$ cat src/rtl/mem_port_arbiter.sv
// Shared memory/IO port arbiter for the MIPS32 core.
// Serves the instruction-fetch requester and the data (load/store) requester
// one access at a time. Data normally wins; after STARVE_MAX consecutive data
// grants made while a fetch was waiting, the fetch is forced through. Each
// access is a single m_ce strobe followed by MEM_LAT wait cycles and a
// one-cycle ack to the owning requester.
module mem_port_arbiter #(
   parameter int          MEM_LAT    = 2,
   parameter int          STARVE_MAX = 4,
   parameter logic [15:0] IO_BASE    = 16'hBFD0
) (
   input  logic        clk,
   input  logic        rst_n,
   input  logic        i_req,
   input  logic [31:0] i_addr,
   output logic        i_ack,
   output logic [31:0] i_rdata,
   input  logic        d_req,
   input  logic [3:0]  d_we,
   input  logic [31:0] d_addr,
   input  logic [31:0] d_wdata,
   output logic        d_ack,
   output logic [31:0] d_rdata,
   output logic        m_ce,
   output logic [3:0]  m_we,
   output logic [31:0] m_addr,
   output logic [31:0] m_wdata,
   input  logic [31:0] m_rdata,
   output logic        io_sel,
   output logic        stall,
   output logic        busy
);

   localparam logic [2:0] LP_LAT    = 3'(MEM_LAT);
   localparam logic [3:0] LP_STARVE = 4'(STARVE_MAX);

   typedef enum logic [1:0] {
      ST_IDLE  = 2'd0,
      ST_ISSUE = 2'd1,
      ST_WAIT  = 2'd2,
      ST_DONE  = 2'd3
   } state_t;

   state_t      r_state;
   state_t      w_state_nxt;
   logic        r_gnt;       // 0 = instruction owns the port, 1 = data
   logic [3:0]  r_starve;
   logic [2:0]  r_cnt;
   logic [31:0] r_addr;
   logic [31:0] r_wdata;
   logic [3:0]  r_we;
   logic [31:0] r_irdata;
   logic [31:0] r_drdata;

   logic        w_any_req;
   logic        w_starved;
   logic        w_pick_data;
   logic        w_capture;

   assign w_any_req   = i_req | d_req;
   // A waiting fetch that has already watched STARVE_MAX data grants go by
   // takes precedence over data.
   assign w_starved   = i_req && (r_starve == LP_STARVE);
   assign w_pick_data = d_req && !w_starved;
   // Memory data is valid only in the last wait cycle.
   assign w_capture   = (r_state == ST_WAIT) && (r_cnt == 3'd1);

   // State register.
   always_ff @(posedge clk) begin
      if (!rst_n) r_state <= ST_IDLE;
      else        r_state <= w_state_nxt;
   end

   // Next-state logic: one access is IDLE -> ISSUE -> WAIT* -> DONE -> IDLE.
   always_comb begin
      w_state_nxt = r_state;
      case (r_state)
         ST_IDLE:  if (w_any_req) w_state_nxt = ST_ISSUE;
         ST_ISSUE: w_state_nxt = ST_WAIT;
         ST_WAIT:  if (r_cnt == 3'd1) w_state_nxt = ST_DONE;
         ST_DONE:  w_state_nxt = ST_IDLE;
         default:  w_state_nxt = ST_IDLE;
      endcase
   end

   // Grant decision and latching of the winning request's address/we/wdata.
   always_ff @(posedge clk) begin
      if (!rst_n) begin
         r_gnt   <= 1'b0;
         r_addr  <= 32'd0;
         r_we    <= 4'd0;
         r_wdata <= 32'd0;
      end else if ((r_state == ST_IDLE) && w_any_req) begin
         r_gnt  <= w_pick_data;
         r_addr <= w_pick_data ? d_addr : i_addr;
         r_we   <= w_pick_data ? d_we : 4'd0;
         if (w_pick_data) r_wdata <= d_wdata;
      end
   end

   // Starvation counter: counts data grants that bypassed a pending fetch.
   always_ff @(posedge clk) begin
      if (!rst_n) begin
         r_starve <= 4'd0;
      end else if (r_state == ST_IDLE) begin
         if (!i_req || !w_pick_data)    r_starve <= 4'd0;
         else if (r_starve != LP_STARVE) r_starve <= r_starve + 4'd1;
      end
   end

   // Memory latency counter, loaded in ISSUE and run down through WAIT.
   always_ff @(posedge clk) begin
      if (!rst_n)                   r_cnt <= 3'd0;
      else if (r_state == ST_ISSUE) r_cnt <= LP_LAT;
      else if (r_state == ST_WAIT)  r_cnt <= r_cnt - 3'd1;
   end

   // Read data return; stores leave the load data register untouched.
   always_ff @(posedge clk) begin
      if (!rst_n) begin
         r_irdata <= 32'd0;
         r_drdata <= 32'd0;
      end else if (w_capture) begin
         if (!r_gnt)               r_irdata <= m_rdata;
         else if (r_we == 4'd0)    r_drdata <= m_rdata;
      end
   end

   assign m_ce    = (r_state == ST_ISSUE);
   assign m_we    = m_ce ? r_we : 4'd0;
   assign m_addr  = r_addr;
   assign m_wdata = r_wdata;
   assign i_ack   = (r_state == ST_DONE) && !r_gnt;
   assign d_ack   = (r_state == ST_DONE) &&  r_gnt;
   assign i_rdata = r_irdata;
   assign d_rdata = r_drdata;
   assign busy    = (r_state != ST_IDLE);
   assign io_sel  = ((r_state == ST_ISSUE) || (r_state == ST_WAIT)) && r_gnt &&
                    (r_addr[31:16] == IO_BASE);
   assign stall   = (i_req & ~i_ack) | (d_req & ~d_ack);

endmodule

$ cat config.mk
export PLATFORM = asap7
export DESIGN_NAME = mem_port_arbiter
export DESIGN_NICKNAME = d
export VERILOG_FILES = /design/src/rtl/mem_port_arbiter.sv
export SDC_FILE = /design/constraint.sdc
export NUM_CORES = 1
export LEC_CHECK = 0
export BUFFER_PORTS_ARGS = -buffer_cell BUFx2_ASAP7_75t_R
export CAP_MARGIN = 20
export CORE_ASPECT_RATIO = 0.7
export CORE_MARGIN = 1
export CORE_UTILIZATION = 50
export CORNER = BC
export DETAILED_ROUTE_END_ITERATION = 6
export PLACE_DENSITY = 0.77
export SETUP_SLACK_MARGIN = 15.0
export SKIP_CTS_REPAIR_TIMING = 1
export SYNTH_ARGS = -nofsm -noshare
export SYNTH_HDL_FRONTEND = slang
export SYNTH_SLANG_ARGS = --single-unit
$ cat constraint.sdc
# times in ps, capacitances in fF
create_clock -name clk -period 215 [get_ports clk]
set_input_delay 10.75 -clock clk [delete_from_list [all_inputs] [get_ports clk]]
set_output_delay 10.75 -clock clk [all_outputs]
set_load 2 [all_outputs]
$ cat asap7_excerpts/config.mk
# From asap7/config.mk (excerpt)
# The design's config.mk overrides what is set with ?=.
export DONT_USE_CELLS          = *x1p*_ASAP7* *xp*_ASAP7*
export DONT_USE_CELLS          += SDF* ICG*
export IO_PLACER_H             ?= M4
export IO_PLACER_V             ?= M5
export PLACE_DENSITY ?= 0.60
export MIN_ROUTING_LAYER       ?= M2
export MIN_CLK_ROUTING_LAYER   ?= M4
export MAX_ROUTING_LAYER       ?= M7
$ cat asap7_excerpts/tech.lef
# From asap7/lef/asap7_tech_1x_201209.lef (excerpt)
LAYER M2
  TYPE ROUTING ;
  DIRECTION HORIZONTAL ;
  WIDTH 0.018 ;
  PITCH 0.045 0.036 ;
END M2
LAYER M3
  TYPE ROUTING ;
  DIRECTION VERTICAL ;
  PITCH 0.036 ;
  WIDTH 0.018 ;
END M3
LAYER M4
  TYPE ROUTING ;
  DIRECTION HORIZONTAL ;
  PITCH 0.048 ;
  WIDTH 0.024 ;
END M4
LAYER M5
  TYPE ROUTING ;
  DIRECTION VERTICAL ;
  PITCH 0.048 ;
  WIDTH 0.024 ;
END M5
LAYER M6
  TYPE ROUTING ;
  DIRECTION HORIZONTAL ;
  PITCH 0.064 ;
  WIDTH 0.032 ;
END M6
LAYER M7
  TYPE ROUTING ;
  DIRECTION VERTICAL ;
  PITCH 0.064 ;
  WIDTH 0.032 ;
  TYPE ROUTING ;
  DIRECTION VERTICAL ;
END M7
# From asap7/lef/asap7sc7p5t_28_R_1x_220121a.lef (excerpt)
SITE asap7sc7p5t
  CLASS CORE ;
  SIZE 0.054 BY 0.270 ;
END asap7sc7p5t
$ cat asap7_excerpts/setRC.tcl
# From asap7/setRC.tcl (excerpt)
# kohm/um and fF/um, for estimates until the routed wires are extracted.
set_layer_rc -layer M2 -resistance 4.62311E-02 -capacitance 1.84542E-01
set_layer_rc -layer M3 -resistance 3.63251E-02 -capacitance 1.53955E-01
set_layer_rc -layer M4 -resistance 2.03083E-02 -capacitance 1.89434E-01
set_layer_rc -layer M5 -resistance 1.93005E-02 -capacitance 1.71593E-01
set_layer_rc -layer M6 -resistance 1.18619E-02 -capacitance 1.76146E-01
set_layer_rc -layer M7 -resistance 1.25311E-02 -capacitance 1.47030E-01
set_wire_rc -signal -resistance 3.23151E-02 -capacitance 1.73323E-01
set_wire_rc -clock -resistance 5.13971E-02 -capacitance 1.44549E-01
$ cat asap7_excerpts/cells.lib
/* Parts of the Liberty data used for synthesis and timing (excerpt, values as in the source). It
   holds, for a selection of cell families, the type with the most total area after synthesis of the
   first run. Some cells of the worst setup path after synthesis of the first run are included. Some
   of that path's arcs have their delay table, in full. Of an arc's conditions, only those that set
   its delay on the path are kept. Further tables are examples, with their first few index points
   only. All files have the units and conditions of the first. Other cells, attributes and tables
   are omitted. */
/* asap7/lib/NLDM/asap7sc7p5t_INVBUF_RVT_FF_nldm_220122.lib.gz */
library (asap7sc7p5t_INVBUF_RVT_FF_nldm_211120) {
  delay_model : table_lookup;
  capacitive_load_unit (1,ff);
  leakage_power_unit : "1pW";
  time_unit : "1ps";
  voltage_unit : "1V";
  input_threshold_pct_fall : 50;
  input_threshold_pct_rise : 50;
  nom_temperature : 0;
  nom_voltage : 0.77;
  output_threshold_pct_fall : 50;
  output_threshold_pct_rise : 50;
  slew_lower_threshold_pct_fall : 10;
  slew_lower_threshold_pct_rise : 10;
  slew_upper_threshold_pct_fall : 90;
  slew_upper_threshold_pct_rise : 90;
  operating_conditions (PVT_0P77V_0C) {
    process : 1;
    temperature : 0;
    voltage : 0.77;
  }
  lu_table_template (delay_template_7x7_x1) {
    variable_1 : input_net_transition;
    variable_2 : total_output_net_capacitance;
  }
  cell (BUFx2_ASAP7_75t_R) {
    area : 0.0729;
    pin (Y) {
      direction : output;
      function : "A";
      max_capacitance : 92.16;
      timing () {
        related_pin : "A";
        timing_sense : positive_unate;
        timing_type : combinational;
        cell_fall (delay_template_7x7_x1) {
          index_1 ("5, 10, 20, 40, 80, 160, 320");
          index_2 ("1.44, 2.88, 5.76, 11.52, 23.04, 46.08, 92.16");
          values ( \
            "13.3951, 15.6055, 19.421, 26.363, 39.8217, 66.6058, 120.096", \
            "15.033, 17.2451, 21.0313, 27.9712, 41.4448, 68.2199, 121.71", \
            "18.1586, 20.3794, 24.1683, 31.066, 44.5322, 71.325, 124.821", \
            "22.9131, 25.2633, 29.1814, 36.1697, 49.6531, 76.4239, 129.922", \
            "29.5341, 32.0679, 36.0939, 43.2757, 56.7233, 83.4518, 136.725", \
            "38.7051, 41.5085, 45.8997, 53.2235, 66.7106, 93.3994, 146.873", \
            "51.8613, 55.0698, 59.9474, 67.7138, 81.4166, 108.192, 161.789" \
          );
        }
      }
    }
    pin (A) {
      direction : input;
      capacitance : 0.577042;
    }
  }
}
/* asap7/lib/NLDM/asap7sc7p5t_OA_RVT_FF_nldm_211120.lib.gz */
library (asap7sc7p5t_OA_RVT_FF_nldm_211120) {
  lu_table_template (delay_template_7x7_x1) {
    variable_1 : input_net_transition;
    variable_2 : total_output_net_capacitance;
  }
  power_lut_template (power_template_7x7_x1) {
    variable_1 : input_transition_time;
    variable_2 : total_output_net_capacitance;
  }
  cell (OA211x2_ASAP7_75t_R) {
    area : 0.11664;
    leakage_power () {
      value : 109.87;
    }
    pin (Y) {
      direction : output;
      function : "(A1 * B * C) + (A2 * B * C)";
      max_capacitance : 92.16;
      timing () {
        related_pin : "B";
        timing_sense : positive_unate;
        timing_type : combinational;
        when : "(A1 * !A2 * C)";
        cell_rise (delay_template_7x7_x1) {
          index_1 ("5, 10, 20, 40, 80, 160, 320");
          index_2 ("1.44, 2.88, 5.76, 11.52, 23.04, 46.08, 92.16");
          values ( \
            "19.9853, 22.859, 27.6357, 35.9594, 51.4934, 81.8854, 142.439", \
            "21.0047, 23.8775, 28.6563, 36.9866, 52.5196, 82.9174, 143.468", \
            "23.1398, 26.0131, 30.7879, 39.1017, 54.6335, 85.0333, 145.587", \
            "26.4805, 29.3783, 34.2161, 42.6223, 58.17, 88.5883, 149.136", \
            "31.1731, 34.1676, 39.0616, 47.5133, 63.1819, 93.7542, 154.264", \
            "36.3598, 39.571, 44.6272, 53.0895, 68.7343, 99.3143, 159.993", \
            "40.5788, 44.1709, 49.7275, 58.5501, 74.2858, 104.497, 165.414" \
          );
        }
      }
      internal_power () {
        related_pin : "C";
        when : "(!A1 * A2 * B)";
        rise_power (power_template_7x7_x1) {
          index_1 ("5, 10, 20");
          index_2 ("1.44, 2.88, 5.76");
          values ( \
            "0.241871, 0.248194, 0.257926", \
            "0.239628, 0.245737, 0.255553", \
            "0.236844, 0.242005, 0.245015" \
          );
        }
      }
    }
    pin (A1) {
      direction : input;
      capacitance : 0.541166;
    }
    pin (A2) {
      direction : input;
      capacitance : 0.570419;
    }
    pin (B) {
      direction : input;
      capacitance : 0.437017;
    }
    pin (C) {
      direction : input;
      capacitance : 0.447261;
    }
  }
}
/* asap7/lib/NLDM/asap7sc7p5t_SIMPLE_RVT_FF_nldm_211120.lib.gz */
library (asap7sc7p5t_SIMPLE_RVT_FF_nldm_250407) {
  lu_table_template (delay_template_7x7) {
    variable_1 : input_net_transition;
    variable_2 : total_output_net_capacitance;
  }
  cell (AND2x2_ASAP7_75t_R) {
    area : 0.08748;
    cell_leakage_power : 91.3895;
    leakage_power () {
      value : 91.3895;
    }
    pin (Y) {
      direction : output;
      function : "(A * B)";
      max_capacitance : 92.16;
    }
    pin (A) {
      direction : input;
      capacitance : 0.565527;
    }
    pin (B) {
      direction : input;
      capacitance : 0.577011;
    }
  }
  cell (NAND2x1_ASAP7_75t_R) {
    area : 0.08748;
    pin (Y) {
      direction : output;
      function : "(!A) + (!B)";
      max_capacitance : 46.08;
      timing () {
        related_pin : "B";
        timing_sense : negative_unate;
        timing_type : combinational;
        cell_rise (delay_template_7x7) {
          index_1 ("5, 10, 20, 40, 80, 160, 320");
          index_2 ("0.72, 1.44, 2.88, 5.76, 11.52, 23.04, 46.08");
          values ( \
            "6.22961, 8.31209, 12.2772, 19.9626, 35.14, 65.3641, 125.764", \
            "7.80387, 9.91639, 13.8902, 21.6295, 36.8554, 67.1283, 127.512", \
            "10.0462, 12.84, 17.2648, 25.0184, 40.2995, 70.6058, 131.058", \
            "13.3297, 16.99, 22.7989, 31.8865, 47.2529, 77.6117, 138.115", \
            "18.2496, 23.0692, 30.6842, 42.7136, 61.0688, 91.7357, 152.261", \
            "25.8527, 32.0535, 42.1948, 58.0262, 82.2779, 119.461, 180.477", \
            "38.1517, 46.3585, 59.5284, 80.5217, 112.785, 161.697, 236.168" \
          );
        }
      }
    }
    pin (A) {
      direction : input;
      capacitance : 1.07898;
    }
    pin (B) {
      direction : input;
      capacitance : 1.08055;
    }
  }
}
/* asap7/lib/NLDM/asap7sc7p5t_SEQ_RVT_FF_nldm_220123.lib */
library (asap7sc7p5t_SEQ_RVT_FF_nldm_220123) {
  power_lut_template (passive_power_template_7x1) {
    variable_1 : input_transition_time;
  }
  cell (DFFHQNx1_ASAP7_75t_R) {
    area : 0.2916;
    leakage_power () {
      value : 150.698;
    }
    pin (QN) {
      direction : output;
      function : "IQN";
      max_capacitance : 46.08;
    }
    pin (CLK) {
      direction : input;
      capacitance : 0.52201;
      internal_power () {
        when : "(!D * !QN)";
        fall_power (passive_power_template_7x1) {
          index_1 ("5, 10, 20");
          values ( \
            "0.729938, 0.724046, 0.718802" \
          );
        }
      }
    }
    pin (D) {
      direction : input;
      capacitance : 0.62135;
    }
    ff (IQN,IQNN) {
      clocked_on : "CLK";
      next_state : "!D";
    }
  }
}
Cells and area after synthesis of the first run, for the excerpt's cell types

Cells by type:

| library cell                  | count | area of all instances (um^2) |
|---|---|---|
| DFFHQNx1                      | 142   | 41.407 |
| OA211x2                       | 99    | 11.547 |
| AND2x2                        | 71    | 6.211 |
| BUFx2                         | 56    | 4.082 |
| NAND2x1                       | 37    | 3.237 |
| types not in the excerpt (28) | 445   | 37.821 |
| total                         | 850   | 104.305 |

Worst setup path after synthesis of the first run, arc by arc

Ideal clock, no wire load.

Path type: register -> register
Launch clock arrival: 0.0 ps

Arc by arc:

| library cell | pins      | edge in and out | input slew (ps) | load (fF) | arc delay (ps) | arrival at the output (ps) |
|---|---|---|---|---|---|---|
| DFFHQNx1     | CLK -> QN | rise -> fall    | 0.0             | 2.37      | 38.0           | 38.0 |
| BUFx2        | A -> Y    | fall -> fall    | 22.1            | 7.31      | 26.6           | 64.5 |
| OR5x1        | B -> Y    | fall -> fall    | 21.2            | 1.33      | 33.6           | 98.1 |
| BUFx6f       | A -> Y    | fall -> fall    | 14.8            | 14.19     | 20.3           | 118.5 |
| BUFx12f      | A -> Y    | fall -> fall    | 15.6            | 10.81     | 17.1           | 135.5 |
| NAND2x1      | B -> Y    | fall -> rise    | 9.2             | 0.44      | 6.7            | 142.2 |
| OA211x2      | B -> Y    | rise -> rise    | 11.0            | 0.62      | 19.6           | 161.8 |

Arrival: 161.8 ps
Required time: 199.8 ps
Setup slack: 38.0 ps

==> results of run 1 <==
[stage by stage]
step | util (%) | TNS, ps | total power, mW
3_3_place_gp | 60.1 | 0 | 1.92
4_1_cts | 63.4 | -20.0 | 3.03
3_5_place_dp | 60.1 | 0 | 1.92
6_report | 72.6 | -9.10 | 3.15
5_1_grt | 72.6 | -24.7 | 3.23
2_1_floorplan | - | 0 | 1.74
[cell usage after synthesis]
cell type,count
OR2x2,1
DFFHQNx1,142
NAND2x1,37
BUFx2,56
OA31x2,1
AND4x1,40
AND2x4,1
OA21x2,74
BUFx12f,3
BUFx6f,5
INVx2,1
AO32x1,1
XNOR2x2,1
AO21x1,67
AND3x1,10
AO22x1,32
AO21x2,1
NAND3x2,1
AND5x2,1
BUFx4f,1
AOI211x1,1
BUFx3,11
OA211x2,99
OR4x1,1
NOR2x1,8
XOR2x2,2
OAI22x1,1
INVx1,140
AND5x1,3
OR3x1,35
OR5x1,1
INVx4,1
AND2x2,71
[worst max path at each step]
stage,to,slack [ps]
floorplan,i_rdata[22],38
global placement,i_rdata[15],18
detailed placement,i_rdata[20],15
CTS,io_sel,-20
global route,io_sel,-14
finish,io_sel,-7
[critical path, stage by stage (launching register included)]
cell      delay [ps]
DFFHQNx2          49
XOR2x2            30
AND4x1            23
AND5x1            31
BUFx3             16
[routing by layer]
layer,GRT usage [%],part of all wire [%]
M2,27.1,35
M3,19.1,45
M4,6.20,15
M5,3.65,4.2
M6,0,0
M7,0,0
[report_power, final]
group / internal, mW / switching, mW / leakage, nW
Sequential: 1.13 / 0.0346 / 23.3
Clock: 0.643 / 0.492 / 5.47
Combinational: 0.468 / 0.389 / 68.7
Total: 2.24 / 0.915 / 97.4
[registers in the layout, summed over array words and instances, names as in the netlist]
signal    cells
d_rdata      32
i_rdata      32
m_addr       32
m_wdata      32
r_starve      4
r_we          4
r_cnt         3
r_state       2
r_gnt         1
[cell type report]
| cell class | count | area (um^2) |
|---|---|---|
| multi-input combinational | 490 | 50.0 |
| clock inverter | 12 | 2.22 |
| tap | 88 | 2.57 |
| timing repair buffer | 556 | 41.6 |
| fill | 977 | 56.0 |
| inverter | 142 | 6.31 |
| clock buffer | 20 | 4.48 |
| sequential | 142 | 41.5 |
[kinds of logic after synthesis]
family	Yosys count	synth area share [%]
buffers and inverters	218	12.4
AND/OR/NAND/NOR	210	18.7
flip-flops	142	39.7
XOR/XNOR	3	0.461
AO/OA/AOI/OAI	277	28.7
==> run metrics, run 1 <==
Slew headroom=73.5%; hold violation count in the final report=55; Leakage=97.4 nW; hold path cells=3; WS Path Type=flip-flop to primary output; 1st-pass router iterations=6; IO buf count=273; post-place setup slack=14.6 ps; Hold Crit Endpoint=m_addr[28]; VDD IR-drop max=0.00834 V; Hold WS=-21.2 ps; Register-to-Register Path Depth=8; fin. max-slew vios=0; M2 Routed Length=1000 um; slack of the critical path=-6.62 ps; Max Buffers Root-to-Sink=2; hold crit path type=input port to flip-flop; Die W=19.3 um; Unique masters post-synth=33; DP HPWL=1810 um; mapped cell area=104 um^2; Final Non-Filler Cells=1450; M4 wire length=433 um; antenna-violating nets left=0; wire length on M3=1290 um; syn_area_per_cell=0.123 um^2; Final GP Congestion=0.573; drt via density=6.81; PwrDens=21200 nW/um^2; crit path from=r_state[0]; Slew @ Worst Pin=84.8 ps; Yosys reg bits=142; Cells after DPL=1165; Core Rows=44; Final min period=222 ps; Synth Warn #=1; routed len/inst=1.96 um; Skew-Pair Late Insertion Delay=62 ps; CTS clk-pin slew, worst paths=13 ps; total wire length=2850 um; largest cells by area after synthesis=DFFHQNx1, OA211x2, OA21x2, AND2x2, INVx1; syn_nets=986; TritonCTS Buffers=17; Area growth syn-to-layout=42.5%; antenna cells=0; Total Routing Usage GR=11.3%; Root Driver=BUFx4; most common cell after layout, fill and taps aside=BUFx2; DR iter-0 viols=288; drt drc=0; clock sink count=142; RSZ-0062 raised after global routing=yes; Max Fclk=4510 MHz; die height=14.1 um; part of the Yosys area used for sequential elements=39.7%; vias=9870; vias in the first global route=7966; final setup fails=2; status=complete, but fails checks; # IOs=274; largest net degree at the start of global routing=56; final period utilization=103%; full die area=271 um^2; commonest cells after routing, fill and taps aside=BUFx2, DFFHQNx1, INVx1; endpoint type of the worst setup path=primary output; dominant cell type by area after synthesis=DFFHQNx1; Max Fanout on Critical Path=4; Mapped Cells=850; core area=205 um^2; worst reg2reg startpoint=r_state[1]; Req. time, crit path=204 ps; Nets=1485; GRT Residual Overflow=0; Min-Delay Startpoint=i_addr[28]; reg2reg end=m_addr[25]; H-tree depth=4; final setup skew=3.80 ps; cell area after layout=149 um^2; share of cells above drive strength 1=62.6%; DP Area=123 um^2; Yosys top cell area share=39.7%; failing checks=hold timing, setup timing; global-route wire length before repair=3940 um; CP startpoint kind=flip-flop; R2R setup slack=17 ps; MaxCap Viol Count=0; CTS tree=done; Initial Util=51.0%; arrival time at the worst endpoint=211 ps
(Power assumes the default switching activity.)
==> run 2, diff against run 1 <==
ABC_AREA = 1   (was unset)
==> run metrics, run 2 <==
hold path cells=3 (unchanged); synth cell count leaders=DFFHQNx1, INVx1, AOI21x1; Min-Delay Startpoint=d_addr[22]; CTS tree=done; Primary FF master, synth=DFFHQNx1; Register-to-Register Path Depth=6 (-2); Max Fclk=5040 MHz (+12%); status=complete, but fails checks; MaxCap Viol Count=0 (unchanged); endpoint type of the worst setup path=flip-flop; Final min period=198 ps (-23.2 ps); Yosys top cell area share=37.4% (-2.3 points); final setup skew=3.20 ps (-0.601 ps); crit path from=r_state[1]; failing checks=hold timing; Comb pwr share=24.7% (-2.5 points); DP HPWL=1760 um (-2.9%); Hold WS=-36.0 ps (-14.8 ps); Nets=1482 (-0.20%); post-place setup slack=17.5 ps (+2.92 ps); CP startpoint kind=flip-flop; core area=215 um^2 (+5.2%); drt drc=0 (unchanged); TritonCTS Buffers=17 (unchanged); most common cell after layout, fill and taps aside=BUFx2; # IOs=274 (unchanged); largest net degree at the start of global routing=47 (-16%); Core Rows=45 (+2.3%); hold violation count in the final report=79 (+44%); Req. time, crit path=268 ps (+63 ps); commonest cells after routing, fill and taps aside=BUFx2, DFFHQNx1, INVx1; crit path capture=m_addr[15]; setup tns final=0 ps (+9.10 ps); Synth Warn #=1 (unchanged); GRT Residual Overflow=0 (unchanged); RSZ-0062 raised after global routing=yes; syn_area_per_cell=0.133 um^2 (+8.2%); Slew headroom=61.1% (-12 points); mapped cell area=111 um^2 (+6.2%); reg2reg end=m_addr[15]; DR iter-0 viols=161 (-44%); antenna-violating nets left=0 (unchanged); Final GP Congestion=0.559 (-2.5%); full die area=286 um^2 (+5.4%); M4 wire length=287 um (-34%); drt via density=6.22 (-8.6%); Initial Util=51.5% (+0.51 points); syn_nets=970 (-1.6%); fin. max-slew vios=0 (unchanged); share of cells above drive strength 1=53.6% (-9.0 points); dominant cell type by area after synthesis=DFFHQNx1; antenna cells=0 (unchanged); H-tree depth=4 (unchanged); total wire length=2600 um (-8.7%); Max Buffers Root-to-Sink=2 (unchanged); Die W=19.8 um (+2.7%); worst reg2reg startpoint=r_state[1]; Mapped Cells=834 (-1.9%); largest cells by area after synthesis=DFFHQNx1, AOI21x1, OAI21x1, NOR2x2, NAND3x1; Int Power=2.06 mW (-7.9%); VDD IR-drop max=0.00743 V (-11%); sequential share of power=38.3% (+1.5 points); CTS clk-pin slew, worst paths=13 ps (about the same); Unique masters post-synth=27 (-18%); asr flop ratio synth=0% (unchanged); Clock Power Share=37.1% (+1.1 points); final setup fails=0 (-2); Skew-Pair Late Insertion Delay=61 ps (about the same); Area growth syn-to-layout=40.1%; Max Fanout on Critical Path=24 (+20); R2R setup slack=17 ps (about the same); wire length on M3=1230 um (-4.4%); clock sink count=142 (unchanged); routed len/inst=1.79 um (-8.6%); Slew @ Worst Pin=125 ps (+39.7 ps); 1st-pass router iterations=4 (-2); vias in the first global route=7552 (-5.2%); top-count cell post-synth=DFFHQNx1; WS Path Type=flip-flop to flip-flop; vias=9011 (-8.7%); Fillers=971 (-0.61%); Switch Pwr=869 uW (-5.1%); hold crit path type=input port to flip-flop; final period utilization=92.3% (-11 points); M2 Routed Length=957 um (-4.5%); IO buf count=273 (unchanged); part of the Yosys area used for sequential elements=37.4% (-2.3 points); PwrDens=18900 nW/um^2 (-11%); Yosys reg bits=142 (unchanged); Root Driver=BUFx4; arrival time at the worst endpoint=251 ps (+40 ps); die height=14.5 um (+2.6%); global-route wire length before repair=3670 um (-6.9%); Leakage=94.7 nW (-2.8%); switch share=29.7% (+0.63 points); Total Routing Usage GR=9.87% (-1.5 points); slack of the critical path=16.6 ps (+23.2 ps)
==> run 2: cell count changes in the layout (fill, tap and decap cells not counted), moves of 15 or more <==
cell,before,now
AND2x4,1,16
AND2x2,71,50
AND4x1,40,3
AO22x1,32,0
BUFx3,36,20
OR3x1,35,0
OAI21x1,0,100
NOR2x2,0,58
AO21x1,67,37
AOI21x1,0,103
NAND3x1,0,38
OA211x2,99,1
OA21x2,74,6
==> run 2: power groups by stage <==
stage	combinational (mW)	clock, mW	sequential, mW
after floorplan	0.431	0	1.15
after global placement	0.599	0	1.15
after detailed placement	0.600	0	1.15
after CTS	0.602	1.09	1.12
after global routing	0.752	1.13	1.12
final	0.723	1.09	1.12
==> run 2: stage by stage <==
| step | cell area (um^2) | cells | utilization (%) | total power [mW] | hold slack [ps] |
|---|---|---|---|---|---|
| global route | 155 | 1449 | 72.1 | 3.00 | -39.7 |
| global placement | 131 | 1166 | 60.8 | 1.75 | 27.9 |
| CTS | 137 | 1198 | 63.5 | 2.82 | -39.2 |
| detailed placement | 131 | 1166 | 60.8 | 1.75 | 28.2 |
| floorplan | 111 | 834 | - | 1.58 | 13.4 |
| finish | 155 | 1449 | 72.1 | 2.93 | -36.0 |
==> run 2: cell type report <==
type / instances / area, um^2 / share of cell area (%)
well taps: 90 / 2.62 / 1.69
clock inverters: 8 / 1.20 / 0.770
repair buffers: 552 / 42.0 / 27.1
multi-input cells: 494 / 57.0 / 36.7
flip-flops and latches: 142 / 41.4 / 26.7
clock buffers: 24 / 4.77 / 3.07
inverters: 139 / 6.18 / 3.98
==> run 2: kinds of logic (layout without fill, tap and decap cells) <==
group	Yosys count	in the layout	share of synthesized area [%]
xor+xnor	2	2	0.290
buf+inv	198	723	11.2
compound gates	250	250	25.3
simple gates	242	242	25.8
flops	142	142	37.4
==> run 2: worst min path at each step <==
| stage | endpoint | slack, ps |
|---|---|---|
| finish | m_addr[22] | -36 |
| CTS | m_addr[22] | -39 |
| floorplan | d_rdata[0] | 13 |
| global route | m_addr[23] | -40 |
| detailed placement | m_addr[22] | 28 |
| global placement | m_addr[22] | 28 |
==> run 2: layer usage <==
layer	global-route usage (%)	part of all wire [%]
M7	0	0
M6	0	0
M5	3.50	4.7
M4	5.21	11
M3	17.4	47
M2	22.6	37
==> run 2: critical path: stages, from the launching register on <==
cell and delay (ps):
DFFHQNx2 49, BUFx3 19, NAND2x2 10, AO21x2 36, BUFx6f 27, AO21x1 26, AOI21x1 10
==> run 3, diff against run 2 <==
GPL_TIMING_DRIVEN = 0   (was unset)
==> run metrics, run 3 (synthesized netlist as in run 2, its figures left out) <==
status=complete, but fails checks; failing checks=hold timing; M2 usage=24.6% (+2.0 points); Die W=19.8 um (unchanged); DP Area=133 um^2 (+1.9%); GRT Residual Overflow=0 (unchanged); final period utilization=90.3% (-2.0 points); CTS tree=done; Min-Delay Startpoint=i_addr[20]; switch share=29.9% (+0.27 points); total wire length=2740 um (+5.3%); most used routing layer=M2; Nets=1518 (+2.4%); hold crit path type=input port to flip-flop; hold path cells=3 (unchanged); full die area=286 um^2 (unchanged); Initial Util=51.5% (unchanged); Register-to-Register Path Depth=9 (+3); R2R setup slack=21 ps (+4 ps); drt via density=6.23 (+0.20%); CP max-delay cell=DFFHQNx2; Switch Pwr=874 uW (+0.66%); Leakage=98.5 nW (+4.0%); Max Buffers Root-to-Sink=2 (unchanged); DR iter-0 viols=157 (-2.5%); antenna cells=0 (unchanged); Max Fanout on Critical Path=10 (-58%); drt drc=0 (unchanged); Final GP Congestion=0.570 (+1.9%); sequential share of power=38.3% (about the same); Comb pwr share=24.5% (-0.2 points); Max Fclk=5150 MHz (+2.2%); DP HPWL=1950 um (+11%); H-tree depth=4 (unchanged); final setup fails=0 (unchanged); vias=9247 (+2.6%); Req. time, crit path=272 ps (+4 ps); arrival time at the worst endpoint=251 ps (about the same); RSZ-0062 raised after global routing=no; CP bufs+invs=4 (+2); Final min period=194 ps (-4.25 ps); crit-path cells=INVx4, NOR2x2, INVx3, NOR2x2, NAND2x2, BUFx6f, AND2x2, NOR2x2, BUFx2; Hold WS=-39.1 ps (-3.12 ps); 1st-pass router iterations=6 (+2); IO buf count=272 (-0.37%); CP max stage delay=50 ps (about the same); die height=14.5 um (unchanged); Core Rows=45 (unchanged); worst reg2reg startpoint=r_state[0]; Hold Crit Endpoint=m_addr[20]; most common cell after layout, fill and taps aside=BUFx2; clock sink count=142 (unchanged); fin. max-slew vios=0 (unchanged); routed len/inst=1.84 um (+2.8%); PwrDens=18500 nW/um^2 (-2.0%); TritonCTS Buffers=17 (unchanged); Slew headroom=84.2% (+23 points); CTS clk-pin slew, worst paths=15 ps (+2 ps); endpoint type of the worst setup path=flip-flop; MaxCap Viol Count=0 (unchanged); VDD IR-drop max=0.00726 V (-2.2%); global-route M3 utilization=17.5% (+0.12 points); GRT M4 Usage=6.36% (+1.2 points); CP startpoint kind=flip-flop; Total Routing Usage GR=10.5% (+0.66 points); Root Driver=BUFx4; core area=215 um^2 (unchanged); Top delay family on crit path=simple AND/OR/NAND/NOR gates; Clock Power Share=37.1% (about the same); reg2reg end=d_rdata[11]; final setup skew=3.46 ps (+0.263 ps); Slew @ Worst Pin=50.6 ps (-73.9 ps); vias in the first global route=7799 (+3.3%); largest net degree at the start of global routing=17 (-64%); Int Power=2.05 mW (-0.62%); share of cells above drive strength 1=54.7% (+1.2 points); Crit path top cell by count=NOR2x2; global-route wire length before repair=3840 um (+4.7%); hold violation count in the final report=125 (+58%); Final Non-Filler Cells=1484 (+2.4%); antenna-violating nets left=0 (unchanged); # IOs=274 (unchanged); WS Path Type=flip-flop to flip-flop; Area growth syn-to-layout=42.6%; Skew-Pair Late Insertion Delay=62 ps (about the same); cell area after layout=158 um^2 (+1.8%); commonest cells after routing, fill and taps aside=BUFx2, DFFHQNx1, INVx1; Cells after DPL=1196 (+2.6%)
run 3: changes by cell type in the layout (fill, tap and decap cells not counted), moves of 2 or more:
cell    before  now
BUFx2      518  540
BUFx3       20   28
BUFx6f      15   20
BUFx12       3    1
run 3: worst max-delay path by stage:
| stage | start | to | slack (ps) | cells past startpoint |
|---|---|---|---|---|
| 2_1_floorplan | r_state[0] | i_rdata[26] | 36 | 8 |
| 3_3_place_gp | r_state[0] | i_rdata[19] | 21 | 8 |
| 3_5_place_dp | r_state[0] | i_rdata[19] | 19 | 8 |
| 4_1_cts | r_state[0] | io_sel | -29 | 6 |
| 5_1_grt | r_state[0] | io_sel | 14 | 6 |
| 6_report | r_state[0] | d_rdata[11] | 21 | 9 |
run 3: final cells by class:
class,count,area (um^2)
fill,1047,57.3
multi-input combinational,494,57.1
sequential,142,41.5
timing repair buffer,529,38.7
buffer,59,6.23
inverter,139,6.17
clock buffer,22,4.67
tap,90,2.62
clock inverter,9,1.05
run 3: tightest hold or removal path, delay by kind of cell:
family | cells | cell delay, ps
AOI/OAI and AO/OA | 2 | 15
buffers and inverters | 1 | 11
run 3: routing by layer:
| layer | up-vias | share of wire (%) | wire length (um) |
|---|---|---|---|
| M1 | 3714 | - | - |
| M2 | 4785 | 38 | 1050 |
| M3 | 577 | 45 | 1230 |
| M4 | 171 | 12 | 324 |
| M5 | 0 | 4.9 | 133 |
| M6 | 0 | 0 | 0 |
| M7 | - | 0 | 0 |
run 3: metrics by stage:
stage	TNS (ps)	power, mW	util, %	setup WS, ps
after floorplan	0	1.58	-	35.5
after global placement	0	1.75	61.9	21.3
after detailed placement	0	1.76	61.9	19.0
after CTS	-33.9	2.82	64.6	-29.1
after global routing	0	2.99	73.4	14.2
final	0	2.92	73.4	20.9
run 3: power by group through the flow:
stage,registers [mW],logic [mW],clock network [mW]
final,1.12,0.716,1.09
after global placement,1.15,0.602,0
after global routing,1.12,0.746,1.12
after CTS,1.12,0.606,1.09
after detailed placement,1.15,0.604,0
after floorplan,1.15,0.431,0
